This design was run with modified .lib files in place of the original ASAP7 PDK's. Gate delays, capacitances and power were changed (see the excerpt below), so these are not the results of the original ASAP7. The PDK's .lef, .gds and wire RC files are unchanged.

File: src/rtl/fir_filter_axis_prog.sv
// Direct-form AXI-Stream FIR with runtime-writable coefficients, round-and-shift scaling and tlast-triggered zero flush.
// Define FIR_FILTER_AXIS_PROG_SAT_EN to saturate the scaled output; otherwise it wraps to DATA_W bits.
module fir_filter_axis_prog #(
  parameter int DATA_W    = 16,
  parameter int COEF_W    = 16,
  parameter int TAPS      = 8,
  parameter int OUT_SHIFT = 0,
  localparam int ADDR_W   = (TAPS > 1) ? $clog2(TAPS) : 1
) (
  input  logic              clk,
  input  logic              rst,
  input  logic [DATA_W-1:0] s_axis_tdata,
  input  logic              s_axis_tvalid,
  output logic              s_axis_tready,
  input  logic              s_axis_tlast,
  output logic [DATA_W-1:0] m_axis_tdata,
  output logic              m_axis_tvalid,
  input  logic              m_axis_tready,
  output logic              m_axis_tlast,
  input  logic              coef_wr_en,
  input  logic [ADDR_W-1:0] coef_addr,
  input  logic [COEF_W-1:0] coef_wdata
);

  localparam int ACC_W  = DATA_W + COEF_W + $clog2(TAPS);
  localparam int HIST_N = (TAPS > 1) ? TAPS - 1 : 1;
  localparam logic signed [ACC_W:0] RND     = ((ACC_W+1)'(1) << OUT_SHIFT) >> 1;
  localparam logic signed [ACC_W:0] SAT_MAX = {{(ACC_W+2-DATA_W){1'b0}}, {(DATA_W-1){1'b1}}};
  localparam logic signed [ACC_W:0] SAT_MIN = {{(ACC_W+2-DATA_W){1'b1}}, {(DATA_W-1){1'b0}}};

  typedef enum logic {RUN, FLUSH} state_t;

  state_t                   state;
  logic [ADDR_W-1:0]        flush_cnt;
  logic signed [COEF_W-1:0] coef    [TAPS];
  logic signed [DATA_W-1:0] hist_p0 [HIST_N];
  logic signed [DATA_W-1:0] data_p1;
  logic                     vld_p1;
  logic                     last_p1;

  logic                     slot_free;
  logic                     accept;
  logic                     flush_step;
  logic                     load;
  logic signed [DATA_W-1:0] x_new;
  logic signed [ACC_W-1:0]  acc;
  logic [ADDR_W:0]          addr_ext;

  function automatic logic signed [DATA_W-1:0] scale(input logic signed [ACC_W-1:0] a);
    logic signed [ACC_W:0] r;
    r = ((ACC_W+1)'(a) + RND) >>> OUT_SHIFT;
`ifdef FIR_FILTER_AXIS_PROG_SAT_EN
    if (r > SAT_MAX)
      scale = SAT_MAX[DATA_W-1:0];
    else if (r < SAT_MIN)
      scale = SAT_MIN[DATA_W-1:0];
    else
      scale = r[DATA_W-1:0];
`else
    scale = r[DATA_W-1:0];
`endif
  endfunction

  assign slot_free     = !vld_p1 || m_axis_tready;
  assign s_axis_tready = !rst && (state == RUN) && slot_free;
  assign accept        = s_axis_tvalid && s_axis_tready;
  assign flush_step    = (state == FLUSH) && slot_free;
  assign load          = accept || flush_step;
  assign x_new         = (state == RUN) ? signed'(s_axis_tdata) : '0;
  assign addr_ext      = {1'b0, coef_addr};

  // Stage p0: window of the new sample plus history, multiply-accumulate against current coefficients
  always_comb begin
    acc = ACC_W'(x_new) * ACC_W'(coef[0]);
    for (int k = 1; k < TAPS; k++)
      acc = acc + ACC_W'(hist_p0[k-1]) * ACC_W'(coef[k]);
  end

  // Stage p1: registered output slot, history shift and frame/flush sequencing
  always_ff @(posedge clk) begin
    if (rst) begin
      state     <= RUN;
      flush_cnt <= '0;
      vld_p1    <= 1'b0;
      last_p1   <= 1'b0;
      data_p1   <= '0;
      for (int k = 0; k < TAPS; k++)   coef[k]    <= '0;
      for (int k = 0; k < HIST_N; k++) hist_p0[k] <= '0;
    end else begin
      if (coef_wr_en && (addr_ext < (ADDR_W+1)'(TAPS)))
        coef[coef_addr] <= signed'(coef_wdata);
      if (load) begin
        hist_p0[0] <= x_new;
        for (int k = 1; k < HIST_N; k++) hist_p0[k] <= hist_p0[k-1];
        data_p1 <= scale(acc);
        vld_p1  <= 1'b1;
        if (state == RUN) begin
          if (s_axis_tlast && (TAPS > 1)) begin
            last_p1   <= 1'b0;
            flush_cnt <= ADDR_W'(TAPS - 1);
            state     <= FLUSH;
          end else begin
            last_p1 <= s_axis_tlast;
          end
        end else begin
          flush_cnt <= flush_cnt - 1'b1;
          if (flush_cnt == ADDR_W'(1)) begin
            last_p1 <= 1'b1;
            state   <= RUN;
          end else begin
            last_p1 <= 1'b0;
          end
        end
      end else if (m_axis_tready) begin
        vld_p1  <= 1'b0;
        last_p1 <= 1'b0;
      end
    end
  end

  assign m_axis_tdata  = data_p1;
  assign m_axis_tvalid = vld_p1;
  assign m_axis_tlast  = last_p1;

endmodule

File: config.mk
export PLATFORM = asap7
export DESIGN_NAME = fir_filter_axis_prog
export DESIGN_NICKNAME = d
export VERILOG_FILES = /design/src/rtl/fir_filter_axis_prog.sv
export SDC_FILE = /design/constraint.sdc
export NUM_CORES = 2
export LEC_CHECK = 0
export BUFFER_PORTS_ARGS = -buffer_cell BUFx2_ASAP7_75t_R
export CAP_MARGIN = 5
export CELL_PAD_IN_SITES_DETAIL_PLACEMENT = 0
export CELL_PAD_IN_SITES_GLOBAL_PLACEMENT = 1
export CORE_MARGIN = 2
export CORE_UTILIZATION = 50
export CORNER = TC
export DETAILED_ROUTE_END_ITERATION = 12
export GPL_TIMING_DRIVEN = 0
export PLACE_DENSITY = 0.84
export SLEW_MARGIN = 20
export SYNTH_ARGS = -nofsm -noshare
export SYNTH_HDL_FRONTEND = slang
export SYNTH_SLANG_ARGS = --single-unit
export TC_NLDM_LIB_FILES = /design/modified/asap7sc7p5t_AO_RVT_TT_nldm_211120.lib /design/modified/asap7sc7p5t_INVBUF_RVT_TT_nldm_220122.lib /design/modified/asap7sc7p5t_OA_RVT_TT_nldm_211120.lib /design/modified/asap7sc7p5t_SIMPLE_RVT_TT_nldm_211120.lib /design/modified/asap7sc7p5t_SEQ_RVT_TT_nldm_220123.lib
File: constraint.sdc
# times in ps, capacitances in fF
create_clock -name clk -period 3100 [get_ports clk]
set_input_delay 620 -clock clk [delete_from_list [all_inputs] [get_ports clk]]
set_output_delay 620 -clock clk [all_outputs]
set_load 0.5 [all_outputs]
File: asap7_excerpts/config.mk
# Some lines of asap7/config.mk
# The design's config.mk overrides what is set with ?=.
export DONT_USE_CELLS          = *x1p*_ASAP7* *xp*_ASAP7*
export DONT_USE_CELLS          += SDF* ICG*
export IO_PLACER_H             ?= M4
export IO_PLACER_V             ?= M5
export MIN_ROUTING_LAYER       ?= M2
export MIN_CLK_ROUTING_LAYER   ?= M4
export MAX_ROUTING_LAYER       ?= M7
File: asap7_excerpts/tech.lef
# Some lines of asap7/lef/asap7_tech_1x_201209.lef
LAYER M1
  TYPE ROUTING ;
  DIRECTION VERTICAL ;
  PITCH 0.036 ;
  WIDTH 0.018 ;
END M1
LAYER M2
  TYPE ROUTING ;
  DIRECTION HORIZONTAL ;
  WIDTH 0.018 ;
  PITCH 0.045 0.036 ;
END M2
LAYER M3
  TYPE ROUTING ;
  DIRECTION VERTICAL ;
  PITCH 0.036 ;
  WIDTH 0.018 ;
END M3
LAYER M4
  TYPE ROUTING ;
  DIRECTION HORIZONTAL ;
  PITCH 0.048 ;
  WIDTH 0.024 ;
END M4
LAYER M5
  TYPE ROUTING ;
  DIRECTION VERTICAL ;
  PITCH 0.048 ;
  WIDTH 0.024 ;
END M5
LAYER M6
  TYPE ROUTING ;
  DIRECTION HORIZONTAL ;
  PITCH 0.064 ;
  WIDTH 0.032 ;
END M6
LAYER M7
  TYPE ROUTING ;
  DIRECTION VERTICAL ;
  PITCH 0.064 ;
  WIDTH 0.032 ;
  TYPE ROUTING ;
  DIRECTION VERTICAL ;
END M7
# Some lines of asap7/lef/asap7sc7p5t_28_R_1x_220121a.lef
SITE asap7sc7p5t
  CLASS CORE ;
  SIZE 0.054 BY 0.270 ;
END asap7sc7p5t
File: asap7_excerpts/setRC.tcl
# Some lines of asap7/setRC.tcl
# Resistance in kohm and capacitance in fF, per um of wire. Final timing uses extracted values instead.
set_layer_rc -layer M2 -resistance 4.62311E-02 -capacitance 1.84542E-01
set_layer_rc -layer M3 -resistance 3.63251E-02 -capacitance 1.53955E-01
set_layer_rc -layer M4 -resistance 2.03083E-02 -capacitance 1.89434E-01
set_layer_rc -layer M5 -resistance 1.93005E-02 -capacitance 1.71593E-01
set_layer_rc -layer M6 -resistance 1.18619E-02 -capacitance 1.76146E-01
set_layer_rc -layer M7 -resistance 1.25311E-02 -capacitance 1.47030E-01
set_wire_rc -signal -resistance 3.23151E-02 -capacitance 1.73323E-01
set_wire_rc -clock -resistance 5.13971E-02 -capacitance 1.44549E-01
File: asap7_excerpts/modified/cells.lib
/* Modified .lib (not the original ASAP7 values) */
/* An excerpt, not the whole library; the values are the modified ones that the flow read. Cells:
   for some kinds of gate, the type with the most instances after synthesis. It also covers part of
   the worst setup path after synthesis. Some of that path's arcs have their delay table, with only
   the index points near the path's slews and loads. Where several tables fit an arc's edges, the
   slowest sets its delay; tables that set no delay on this path are left out. The other tables are
   samples, cut to their first index points. All files have the units and conditions of the first.
   Other cells, attributes and tables are omitted. */
/* /design/modified/asap7sc7p5t_AO_RVT_TT_nldm_211120.lib (modified) */
library (asap7sc7p5t_AO_RVT_TT_nldm_211120) {
  delay_model : table_lookup;
  capacitive_load_unit (1,ff);
  leakage_power_unit : "1pW";
  time_unit : "1ps";
  voltage_unit : "1V";
  nom_voltage : 0.7;
  lu_table_template (delay_template_7x7_x1) {
    variable_1 : input_net_transition;
    variable_2 : total_output_net_capacitance;
  }
  cell (AO21x1_ASAP7_75t_R) {
    area : 0.08748;
    leakage_power () {
      value : 82.5064;
    }
    pin (Y) {
      direction : output;
      function : "(A1 * A2) + (B)";
      timing () {
        related_pin : "A1";
        timing_sense : positive_unate;
        timing_type : combinational;
        cell_rise (delay_template_7x7_x1) {
          index_1 ("5, 10");
          index_2 ("0.72, 1.44");
          values ( \
            "11.9482, 14.2934", \
            "12.7422, 15.0862" \
          );
        }
      }
    }
    pin (A1) {
      direction : input;
      capacitance : 0.567145;
      rise_capacitance : 0.567145;
      fall_capacitance : 0.558429;
    }
    pin (A2) {
      direction : input;
      capacitance : 0.58142;
      rise_capacitance : 0.58142;
      fall_capacitance : 0.581002;
    }
    pin (B) {
      direction : input;
      capacitance : 0.582152;
      rise_capacitance : 0.5758;
      fall_capacitance : 0.582152;
    }
  }
}
/* /design/modified/asap7sc7p5t_INVBUF_RVT_TT_nldm_220122.lib (modified) */
library (asap7sc7p5t_INVBUF_RVT_TT_nldm_211120) {
  lu_table_template (delay_template_7x7_x1) {
    variable_1 : input_net_transition;
    variable_2 : total_output_net_capacitance;
  }
  cell (BUFx2_ASAP7_75t_R) {
    area : 0.0729;
    leakage_power () {
      value : 133.697;
    }
    pin (Y) {
      direction : output;
      function : "A";
      timing () {
        related_pin : "A";
        timing_sense : positive_unate;
        timing_type : combinational;
        cell_fall (delay_template_7x7_x1) {
          index_1 ("10, 20");
          index_2 ("2.88, 5.76, 11.52, 23.04");
          values ( \
            "18.3475, 22.5056, 30.1518, 45.0587", \
            "21.1871, 25.2922, 33.019, 47.9186" \
          );
        }
      }
    }
    pin (A) {
      direction : input;
      capacitance : 0.566336;
      rise_capacitance : 0.566336;
      fall_capacitance : 0.566284;
    }
  }
  cell (INVx1_ASAP7_75t_R) {
    area : 0.04374;
    leakage_power () {
      value : 30.6953;
    }
    pin (Y) {
      direction : output;
      function : "!A";
      timing () {
        related_pin : "A";
        timing_sense : negative_unate;
        timing_type : combinational;
        cell_rise (delay_template_7x7_x1) {
          index_1 ("20, 40, 80");
          index_2 ("1.44, 2.88");
          values ( \
            "12.9783, 17.9899", \
            "17.5938, 24.0007", \
            "23.9048, 32.9296" \
          );
        }
      }
    }
    pin (A) {
      direction : input;
      capacitance : 0.495942;
      rise_capacitance : 0.495942;
      fall_capacitance : 0.495718;
    }
  }
}
/* /design/modified/asap7sc7p5t_OA_RVT_TT_nldm_211120.lib (modified) */
library (asap7sc7p5t_OA_RVT_TT_nldm_211120) {
  lu_table_template (delay_template_7x7_x1) {
    variable_1 : input_net_transition;
    variable_2 : total_output_net_capacitance;
  }
  cell (OA211x2_ASAP7_75t_R) {
    area : 0.11664;
    leakage_power () {
      value : 80.8075;
    }
    pin (Y) {
      direction : output;
      function : "(A1 * B * C) + (A2 * B * C)";
    }
    pin (A1) {
      direction : input;
      capacitance : 0.561306;
      rise_capacitance : 0.555591;
      fall_capacitance : 0.561306;
    }
    pin (A2) {
      direction : input;
      capacitance : 0.594444;
      rise_capacitance : 0.594149;
      fall_capacitance : 0.594444;
    }
    pin (B) {
      direction : input;
      capacitance : 0.452884;
      rise_capacitance : 0.452884;
      fall_capacitance : 0.445681;
    }
    pin (C) {
      direction : input;
      capacitance : 0.465122;
      rise_capacitance : 0.465122;
      fall_capacitance : 0.455234;
    }
  }
  cell (OA31x2_ASAP7_75t_R) {
    area : 0.2187;
    pin (Y) {
      direction : output;
      function : "(A1 * B1) + (A2 * B1) + (A3 * B1)";
      timing () {
        related_pin : "A2";
        timing_sense : positive_unate;
        timing_type : combinational;
        cell_rise (delay_template_7x7_x1) {
          index_1 ("10, 20");
          index_2 ("1.44, 2.88, 5.76");
          values ( \
            "21.3685, 24.4537, 29.6496", \
            "23.7749, 26.8441, 32.0425" \
          );
        }
      }
    }
    pin (A1) {
      direction : input;
      capacitance : 1.01402;
      rise_capacitance : 0.995397;
      fall_capacitance : 1.01402;
    }
    pin (A2) {
      direction : input;
      capacitance : 1.01926;
      rise_capacitance : 1.00251;
      fall_capacitance : 1.01926;
    }
    pin (A3) {
      direction : input;
      capacitance : 1.22319;
      rise_capacitance : 1.22319;
      fall_capacitance : 1.2215;
    }
    pin (B1) {
      direction : input;
      capacitance : 0.57707;
      rise_capacitance : 0.57707;
      fall_capacitance : 0.568156;
    }
  }
}
/* /design/modified/asap7sc7p5t_SIMPLE_RVT_TT_nldm_211120.lib (modified) */
library (asap7sc7p5t_SIMPLE_RVT_TT_nldm_211120) {
  lu_table_template (delay_template_7x7_x1) {
    variable_1 : input_net_transition;
    variable_2 : total_output_net_capacitance;
  }
  power_lut_template (power_template_7x7_x1) {
    variable_1 : input_transition_time;
    variable_2 : total_output_net_capacitance;
  }
  cell (AND2x2_ASAP7_75t_R) {
    area : 0.08748;
    leakage_power () {
      value : 76.3909;
    }
    pin (Y) {
      direction : output;
      function : "(A * B)";
      timing () {
        related_pin : "B";
        timing_sense : positive_unate;
        timing_type : combinational;
        cell_fall (delay_template_7x7_x1) {
          index_1 ("5, 10, 20");
          index_2 ("1.44, 2.88, 5.76");
          values ( \
            "14.4458, 16.7976, 20.824", \
            "15.7304, 18.0952, 22.1194", \
            "18.5231, 20.8726, 24.9079" \
          );
        }
      }
    }
    pin (A) {
      direction : input;
      capacitance : 0.517159;
      rise_capacitance : 0.517159;
      fall_capacitance : 0.50301;
    }
    pin (B) {
      direction : input;
      capacitance : 0.563165;
      rise_capacitance : 0.562847;
      fall_capacitance : 0.563165;
    }
  }
  cell (FAx1_ASAP7_75t_R) {
    area : 0.20412;
    leakage_power () {
      value : 123.07;
    }
    pin (CON) {
      direction : output;
      function : "(!A * !B) + (!A * !CI) + (!B * !CI)";
      timing () {
        related_pin : "B";
        timing_sense : negative_unate;
        timing_type : combinational;
        when : "(A * !CI)";
        cell_fall (delay_template_7x7_x1) {
          index_1 ("10, 20");
          index_2 ("0.72, 1.44");
          values ( \
            "19.6228, 24.5393", \
            "23.3379, 28.2454" \
          );
        }
      }
      internal_power () {
        related_pin : "CI";
        when : "(!A * B)";
        rise_power (power_template_7x7_x1) {
          index_1 ("5, 10, 20");
          index_2 ("0.72, 1.44, 2.88");
          values ( \
            "0.238045, 0.238969, 0.239845", \
            "0.236361, 0.237175, 0.238251", \
            "0.231223, 0.233691, 0.235217" \
          );
        }
      }
    }
    pin (SN) {
      direction : output;
      function : "(A * B * !CI) + (A * !B * CI) + (!A * B * CI) + (!A * !B * !CI)";
    }
    pin (A) {
      direction : input;
      capacitance : 1.47984;
      rise_capacitance : 1.47686;
      fall_capacitance : 1.47984;
    }
    pin (B) {
      direction : input;
      capacitance : 1.61734;
      rise_capacitance : 1.61665;
      fall_capacitance : 1.61734;
    }
    pin (CI) {
      direction : input;
      capacitance : 1.21051;
      rise_capacitance : 1.20876;
      fall_capacitance : 1.21051;
    }
  }
  cell (NAND2x1_ASAP7_75t_R) {
    area : 0.08748;
    leakage_power () {
      value : 75.7255;
    }
    pin (Y) {
      direction : output;
      function : "(!A) + (!B)";
    }
    pin (A) {
      direction : input;
      capacitance : 1.15851;
      rise_capacitance : 1.15851;
      fall_capacitance : 1.11615;
    }
    pin (B) {
      direction : input;
      capacitance : 1.15869;
      rise_capacitance : 1.15695;
      fall_capacitance : 1.15869;
    }
  }
  cell (NAND3x1_ASAP7_75t_R) {
    area : 0.16038;
    pin (Y) {
      direction : output;
      function : "(!A) + (!B) + (!C)";
      timing () {
        related_pin : "A";
        timing_sense : negative_unate;
        timing_type : combinational;
        cell_rise (delay_template_7x7_x1) {
          index_1 ("5, 10, 20");
          index_2 ("1.44, 2.88");
          values ( \
            "9.29664, 13.5829", \
            "10.4896, 14.7876", \
            "12.99, 17.2251" \
          );
        }
      }
    }
    pin (A) {
      direction : input;
      capacitance : 1.51349;
      rise_capacitance : 1.51221;
      fall_capacitance : 1.51349;
    }
    pin (B) {
      direction : input;
      capacitance : 1.47459;
      rise_capacitance : 1.47459;
      fall_capacitance : 1.41239;
    }
    pin (C) {
      direction : input;
      capacitance : 1.41336;
      rise_capacitance : 1.41336;
      fall_capacitance : 1.34529;
    }
  }
  cell (NOR2x1_ASAP7_75t_R) {
    area : 0.08748;
    leakage_power () {
      value : 50.0583;
    }
    pin (Y) {
      direction : output;
      function : "(!A * !B)";
      timing () {
        related_pin : "A";
        timing_sense : negative_unate;
        timing_type : combinational;
        cell_rise (delay_template_7x7_x1) {
          index_1 ("5, 10");
          index_2 ("0.72, 1.44");
          values ( \
            "6.2674, 8.16202", \
            "7.28277, 9.19235" \
          );
        }
      }
      internal_power () {
        related_pin : "B";
        rise_power (power_template_7x7_x1) {
          index_1 ("5, 10");
          index_2 ("0.72, 1.44");
          values ( \
            "0.234923, 0.239528", \
            "0.227475, 0.23456" \
          );
        }
      }
    }
    pin (A) {
      direction : input;
      capacitance : 0.981333;
      rise_capacitance : 0.944468;
      fall_capacitance : 0.981333;
    }
    pin (B) {
      direction : input;
      capacitance : 0.996836;
      rise_capacitance : 0.996836;
      fall_capacitance : 0.994416;
    }
  }
  cell (OR2x2_ASAP7_75t_R) {
    area : 0.08748;
    leakage_power () {
      value : 150.186;
    }
    pin (Y) {
      direction : output;
      function : "(A) + (B)";
    }
    pin (A) {
      direction : input;
      capacitance : 0.440844;
      rise_capacitance : 0.431048;
      fall_capacitance : 0.440844;
    }
    pin (B) {
      direction : input;
      capacitance : 0.453065;
      rise_capacitance : 0.453065;
      fall_capacitance : 0.452016;
    }
  }
  cell (OR3x1_ASAP7_75t_R) {
    area : 0.08748;
    pin (Y) {
      direction : output;
      function : "(A) + (B) + (C)";
      timing () {
        related_pin : "C";
        timing_sense : positive_unate;
        timing_type : combinational;
        cell_fall (delay_template_7x7_x1) {
          index_1 ("10, 20, 40");
          index_2 ("1.44, 2.88");
          values ( \
            "22.8696, 27.0347", \
            "24.328, 28.4759", \
            "26.9343, 31.1109" \
          );
        }
      }
    }
    pin (A) {
      direction : input;
      capacitance : 0.514613;
      rise_capacitance : 0.514613;
      fall_capacitance : 0.512788;
    }
    pin (B) {
      direction : input;
      capacitance : 0.481164;
      rise_capacitance : 0.471316;
      fall_capacitance : 0.481164;
    }
    pin (C) {
      direction : input;
      capacitance : 0.481413;
      rise_capacitance : 0.470647;
      fall_capacitance : 0.481413;
    }
  }
  cell (XNOR2x1_ASAP7_75t_R) {
    area : 0.17496;
    pin (Y) {
      direction : output;
      function : "(A * B) + (!A * !B)";
      timing () {
        related_pin : "A";
        timing_sense : positive_unate;
        timing_type : combinational;
        when : "B";
        cell_fall (delay_template_7x7_x1) {
          index_1 ("5, 10, 20, 40");
          index_2 ("0.72, 1.44, 2.88");
          values ( \
            "17.5226, 19.74, 23.8231", \
            "19.1979, 21.405, 25.5698", \
            "22.4373, 24.6989, 28.8605", \
            "27.7018, 29.9548, 34.2116" \
          );
        }
      }
    }
    pin (A) {
      direction : input;
      capacitance : 1.23084;
      rise_capacitance : 1.20395;
      fall_capacitance : 1.23084;
    }
    pin (B) {
      direction : input;
      capacitance : 1.22824;
      rise_capacitance : 1.21941;
      fall_capacitance : 1.22824;
    }
  }
  cell (XNOR2x2_ASAP7_75t_R) {
    area : 0.16038;
    leakage_power () {
      value : 231.806;
    }
    pin (Y) {
      direction : output;
      function : "(A * B) + (!A * !B)";
    }
    pin (A) {
      direction : input;
      capacitance : 0.787851;
      rise_capacitance : 0.784398;
      fall_capacitance : 0.787851;
    }
    pin (B) {
      direction : input;
      capacitance : 0.761682;
      rise_capacitance : 0.761682;
      fall_capacitance : 0.676974;
    }
  }
}
/* /design/modified/asap7sc7p5t_SEQ_RVT_TT_nldm_220123.lib (modified) */
library (asap7sc7p5t_SEQ_RVT_TT_nldm_220123) {
  lu_table_template (delay_template_7x7) {
    variable_1 : input_net_transition;
    variable_2 : total_output_net_capacitance;
  }
  power_lut_template (passive_power_template_7x1) {
    variable_1 : input_transition_time;
  }
  cell (DFFHQNx1_ASAP7_75t_R) {
    area : 0.2916;
    leakage_power () {
      value : 158.519;
    }
    pin (QN) {
      direction : output;
      function : "IQN";
      timing () {
        related_pin : "CLK";
        timing_sense : non_unate;
        timing_type : rising_edge;
        cell_rise (delay_template_7x7) {
          index_1 ("5, 10");
          index_2 ("0.72, 1.44, 2.88");
          values ( \
            "41.2593, 45.5475, 52.5315", \
            "42.7779, 47.0709, 54.0565" \
          );
        }
      }
    }
    pin (CLK) {
      direction : input;
      capacitance : 0.564936;
      rise_capacitance : 0.564616;
      fall_capacitance : 0.564936;
      internal_power () {
        when : "(!D * !QN)";
        fall_power (passive_power_template_7x1) {
          index_1 ("5, 10, 20");
          values ( \
            "0.522192, 0.519069, 0.5137" \
          );
        }
      }
    }
    pin (D) {
      direction : input;
      capacitance : 0.664998;
      rise_capacitance : 0.664998;
      fall_capacitance : 0.66129;
    }
    ff (IQN,IQNN) {
      clocked_on : "CLK";
      next_state : "!D";
    }
  }
}
# results with the modified .lib
## Use of the excerpt's cells after synthesis

Instances and area:

| cell | count | area (µm²) |
|---|---|---|
| INVx1 | 1,348 | 58.962 |
| NOR2x1 | 967 | 84.593 |
| FAx1 | 758 | 154.723 |
| XNOR2x2 | 465 | 74.577 |
| BUFx2 | 326 | 23.765 |
| DFFHQNx1 | 262 | 76.399 |
| OR2x2 | 172 | 15.047 |
| NAND2x1 | 160 | 13.997 |
| OR3x1 | 159 | 13.909 |
| OA211x2 | 141 | 16.446 |
| AND2x2 | 123 | 10.760 |
| AO21x1 | 89 | 7.786 |
| XNOR2x1 | 19 | 3.324 |
| NAND3x1 | 3 | 0.481 |
| OA31x2 | 1 | 0.219 |
| other types (27) | 635 | 78.470 |
| all cells | 5,628 | 633.457 |

## Worst setup path after synthesis, arc by arc

Ideal clock, no wire load.

- Path kind: input port to flip-flop
- Arrival at the input port: 620.0 ps

Arcs:

| cell | pins | edges | input slew (ps) | fanout | output load (fF) | cell delay (ps) | arrival at the output (ps) |
|---|---|---|---|---|---|---|---|
| AND2x2 | B -> Y | fall -> fall | 0.0 | 5 | 2.73 | 15.3 | 635.3 |
| BUFx2 | A -> Y | fall -> fall | 11.2 | 10 | 6.14 | 23.3 | 658.6 |
| NAND2x1 | B -> Y | fall -> rise | 19.7 | 1 | 1.62 | 12.5 | 671.1 |
| FAx1 | B -> CON | rise -> fall | 18.8 | 1 | 0.79 | 23.3 | 694.5 |
| FAx1 | CON -> SN | fall -> rise | 28.0 | 1 | 0.50 | 19.4 | 713.9 |
| INVx1 | A -> Y | rise -> fall | 34.7 | 1 | 1.62 | 14.8 | 728.7 |
| FAx1 | B -> CON | fall -> rise | 16.3 | 1 | 0.78 | 28.0 | 756.7 |
| FAx1 | CON -> SN | rise -> fall | 45.2 | 1 | 0.50 | 19.8 | 776.5 |
| INVx1 | A -> Y | fall -> rise | 32.0 | 1 | 1.48 | 15.9 | 792.4 |
| FAx1 | A -> SN | rise -> fall | 18.3 | 1 | 1.48 | 63.9 | 856.3 |
| FAx1 | A -> SN | fall -> fall | 47.7 | 1 | 1.48 | 72.5 | 928.8 |
| FAx1 | A -> CON | fall -> rise | 52.7 | 1 | 0.76 | 36.3 | 965.1 |
| [... 7 more ...] | -- | -- | -- | -- | -- | -- | -- |
| FAx1 | A -> SN | fall -> fall | 52.8 | 1 | 1.62 | 76.8 | 1,277.2 |
| FAx1 | B -> SN | fall -> fall | 56.0 | 1 | 1.48 | 76.2 | 1,353.3 |
| FAx1 | A -> CON | fall -> rise | 52.7 | 1 | 0.78 | 36.5 | 1,389.9 |
| XNOR2x2 | A -> Y | rise -> fall | 47.3 | 1 | 1.23 | 43.4 | 1,433.3 |
| XNOR2x1 | A -> Y | fall -> fall | 11.5 | 1 | 0.68 | 19.5 | 1,452.8 |
| XNOR2x2 | B -> Y | fall -> rise | 11.9 | 1 | 0.76 | 28.5 | 1,481.3 |
| XNOR2x2 | B -> Y | rise -> fall | 9.6 | 1 | 1.23 | 34.6 | 1,515.9 |
| XNOR2x1 | A -> Y | fall -> fall | 11.2 | 2 | 1.92 | 23.2 | 1,539.1 |
| OR3x1 | C -> Y | fall -> fall | 18.6 | 2 | 2.07 | 25.9 | 1,565.1 |
| NAND3x1 | A -> Y | fall -> rise | 14.6 | 2 | 1.57 | 12.0 | 1,577.1 |
| AND3x1 | B -> Y | rise -> rise | 19.9 | 1 | 1.00 | 21.1 | 1,598.2 |
| OA31x2 | A2 -> Y | rise -> rise | 11.6 | 1 | 0.66 | 20.1 | 1,618.3 |

- Arrival: 1,618.3 ps
- Required time: 3,085.4 ps
- Path slack: 1,467.0 ps

# results with the modified .lib
==> results_dict.tcl <==
set metrics [dict create \
    outcome "finished, final reports clean" \
    port_buffers 58 \
    hold_path.class "register to register" \
    p_switching_uw 169 \
    synthDistinctLibCells 42 \
    cts_tree "built" \
    wl_per_cell_um 2.98 \
    grt_max_degree 22 \
    final_common_cell "INVx1" \
    ys_warn_count 2 \
    maxCapViolCount 0 \
    power.total_uw 406 \
    p_int_uw 236 \
    placed_cell_area_um2 647 \
    irDropWorstVdd_mv 0.465 \
    drc 0 \
    post_cts_resized 0 \
    reg2reg_slack_ps 1552 \
    grt_use_total_pct 13.7 \
    ctsLongestPathBuffers 3 \
    cts_root_buf "BUFx8" \
    vias 45500 \
    m2_length_um 5920 \
    io_pins 60 \
    hold_depth 2 \
    nNetsFinal 6505 \
    die_h_um 39.6 \
    finalCritPeriodShare_pct 62.0 \
    crit_type "input port to register" \
    fill_cells 6997 \
    h-tree-depth 1 \
    worstPathRequired_ps 3157 \
    async_flop_share_pct 0 \
    pwr-share-comb_pct 49.7 \
    die_area_um2 1570 \
    p_sw_share_pct 41.7 \
    n_antenna_cell 0 \
    seq_power_share_pct 26.7 \
    power.density_nw_per_um2 620 \
    rr_startpoint "state$_SDFFE_PP0P_" \
    insertion_delay_ps 75 \
    design_area_um2 654 \
    die_w_um 39.6 \
    min_from "m_axis_tlast$_SDFFE_PP0P_" \
    dp_cells 6014 \
    m4_wirelength_um 2410 \
    critPathArrivalTime_ps 1980 \
    ctsHoldBuffers 0 \
    startpoint_type "input port" \
    hold_viol 0 \
    drtPass1Iterations 4 \
    setup_violations 0 \
    crit_fanout 10 \
    syn_area_per_cell_um2 0.113 \
    relSlewSlack_pct 51.9 \
    grt_pass1_vias 40800 \
    numCtsBuffers 18 \
    slew_viol_final 0 \
    vias_per_cell 7.53 \
    worstMarginPinSlew_ps 154 \
    rsz0062_at_grt "no" \
    routed_wl_um 18000 \
    syn_to_final_growth_pct 3.31 \
    clock_sinks 262 \
    dp_hpwl_um 14800 \
    ys_seq_area_share_pct 12.1 \
    num_rows 131 \
    fmax_mhz 520 \
    dr_wl_m3_um 9150 \
    reg2reg_depth 30 \
    cts_setup_buffers 0 \
    p_leak_nw 478 \
    tns_ps 0 \
    timing.hold.ws_ps 51.6 \
    clkPwrFrac_pct 23.6 \
    syn_nets 6427 \
    syn_area_um2 633 \
    topRoutingLayerUsed "M7" \
    grt_overflow 0 \
    clk_pin_slew_ps 17 \
    initial_core_util_pct 50.4 \
    ant_nets 0 \
    finClkSkew_ps 8.83 \
    drt_iter0_markers 997 \
    ys_dominant_reg_cell "DFFHQNx1" \
    ys_ff_latch 262 \
    crit_path_end_kind "register" \
    syn-instance-count 5628 \
    fp.coreArea_um2 1260 \
    layout_common_cells "INVx1, NOR2x1, FAx1" \
    drive_gt1_share_pct 30.2 \
    r2r-end "m_axis_tdata[15]$_SDFFE_PP0P_" \
    routabilityCongestion 0.652 \
    period_needed_ps 1923 \
    stdcell_count 6042 \
    whs_endpoint "m_axis_tlast$_SDFFE_PP0P_" \
    grt_pass1_wl_um 26000 \
]
-- cells by family (layout without fill, tap and decap cells) --
logic type | Yosys count | count (layout) | share of synthesized area, %
xor gates and xnor gates | 657 | 657 | 16.7
AOI/OAI and AO/OA | 483 | 483 | 8.31
buffers and inverters | 1710 | 1796 | 13.6
and+or+nand+nor | 1694 | 1694 | 23.6
DFF | 262 | 262 | 12.1
adders and majority gates | 822 | 822 | 25.8
-- worst max-delay path by stage --
stage | start | cells past startpoint | end | slack (ps)
finish | s_axis_tdata[9] | 28 | m_axis_tdata[15]$_SDFFE_PP0P_ | 1177
global route | s_axis_tdata[9] | 28 | m_axis_tdata[15]$_SDFFE_PP0P_ | 1110
CTS | s_axis_tdata[9] | 28 | m_axis_tdata[15]$_SDFFE_PP0P_ | 1163
detailed placement | s_axis_tdata[9] | 28 | m_axis_tdata[15]$_SDFFE_PP0P_ | 1086
global placement | s_axis_tdata[9] | 28 | m_axis_tdata[15]$_SDFFE_PP0P_ | 1095
floorplan | s_axis_tdata[6] | 27 | m_axis_tdata[15]$_SDFFE_PP0P_ | 1467
-- sequential cells by signal, indices dropped and copies added, names as in the netlist --
name and flops:
m_axis_tdata 16, state 1, coef 128, hist_p0 112, m_axis_tlast 1, flush_cnt 3
m_axis_tvalid 1
-- cell usage after synthesis, types with 128 or more instances --
cell / instances / area [um2]
OA21x2: 128 / 13.1
XOR2x2: 173 / 27.7
XNOR2x2: 465 / 74.6
OR2x2: 172 / 15.0
INVx1: 1348 / 59.0
OA211x2: 141 / 16.4
OR3x1: 159 / 13.9
BUFx2: 326 / 23.8
NOR2x1: 967 / 84.6
FAx1: 758 / 155
NAND2x1: 160 / 14.0
DFFHQNx1: 262 / 76.4
-- metal layers --
metal	global-route usage, %	vias to the layer above
M5	2.26	12
M3	29.1	3545
M2	31.5	26700
M7	0	-
M6	0	4
M1	-	14900
M4	3.32	274
-- critical path, stage by stage --
cell     delay [ps]
BUFx2            16
AND2x2           17
BUFx2            26
NAND2x1          13
FAx1             95
INVx1            20
FAx1             53
INVx1            16
FAx1             91
FAx1            102
FAx1             73
INVx1            20
FAx1             83
INVx1            17
FAx1             71
FAx1            128
FAx1            138
FAx1             92
FAx1             44
XNOR2x2          45
XNOR2x1          20
XNOR2x2          30
XNOR2x2          35
XNOR2x1          24
OR3x1            27
NAND3x1          13
AND3x1           22
OA31x2           21
-- cell type report --
cell class              count  area, um2  share of cell area [%]
clock buffers              21       5.89                   0.900
multi-input cells        3656        471                    72.0
inverters                1351       59.1                    9.04
clock inverters             7       1.30                   0.198
well taps                 328       9.56                    1.46
flip-flops and latches    262       76.4                    11.7
plain buffers             359       26.8                    4.09
repair buffers             58       4.23                   0.646
-- through the flow --
step                      util [%]  setup slack (ps)
after floorplan                  -              1467
after CTS                     52.1              1163
final                         52.1              1177
after global routing          52.1              1110
after global placement        51.5              1095
after detailed placement      51.5              1086
-- power by group through the flow --
stage               Sequential, mW  Clock, mW  Combinational, mW
floorplan                    0.109          0              0.167
global placement             0.111          0              0.199
detailed placement           0.111          0              0.200
CTS                          0.109     0.0951              0.200
global route                 0.109     0.0981              0.209
finish                       0.108     0.0957              0.201
No activity file was read; power rests on OpenSTA's default activity.
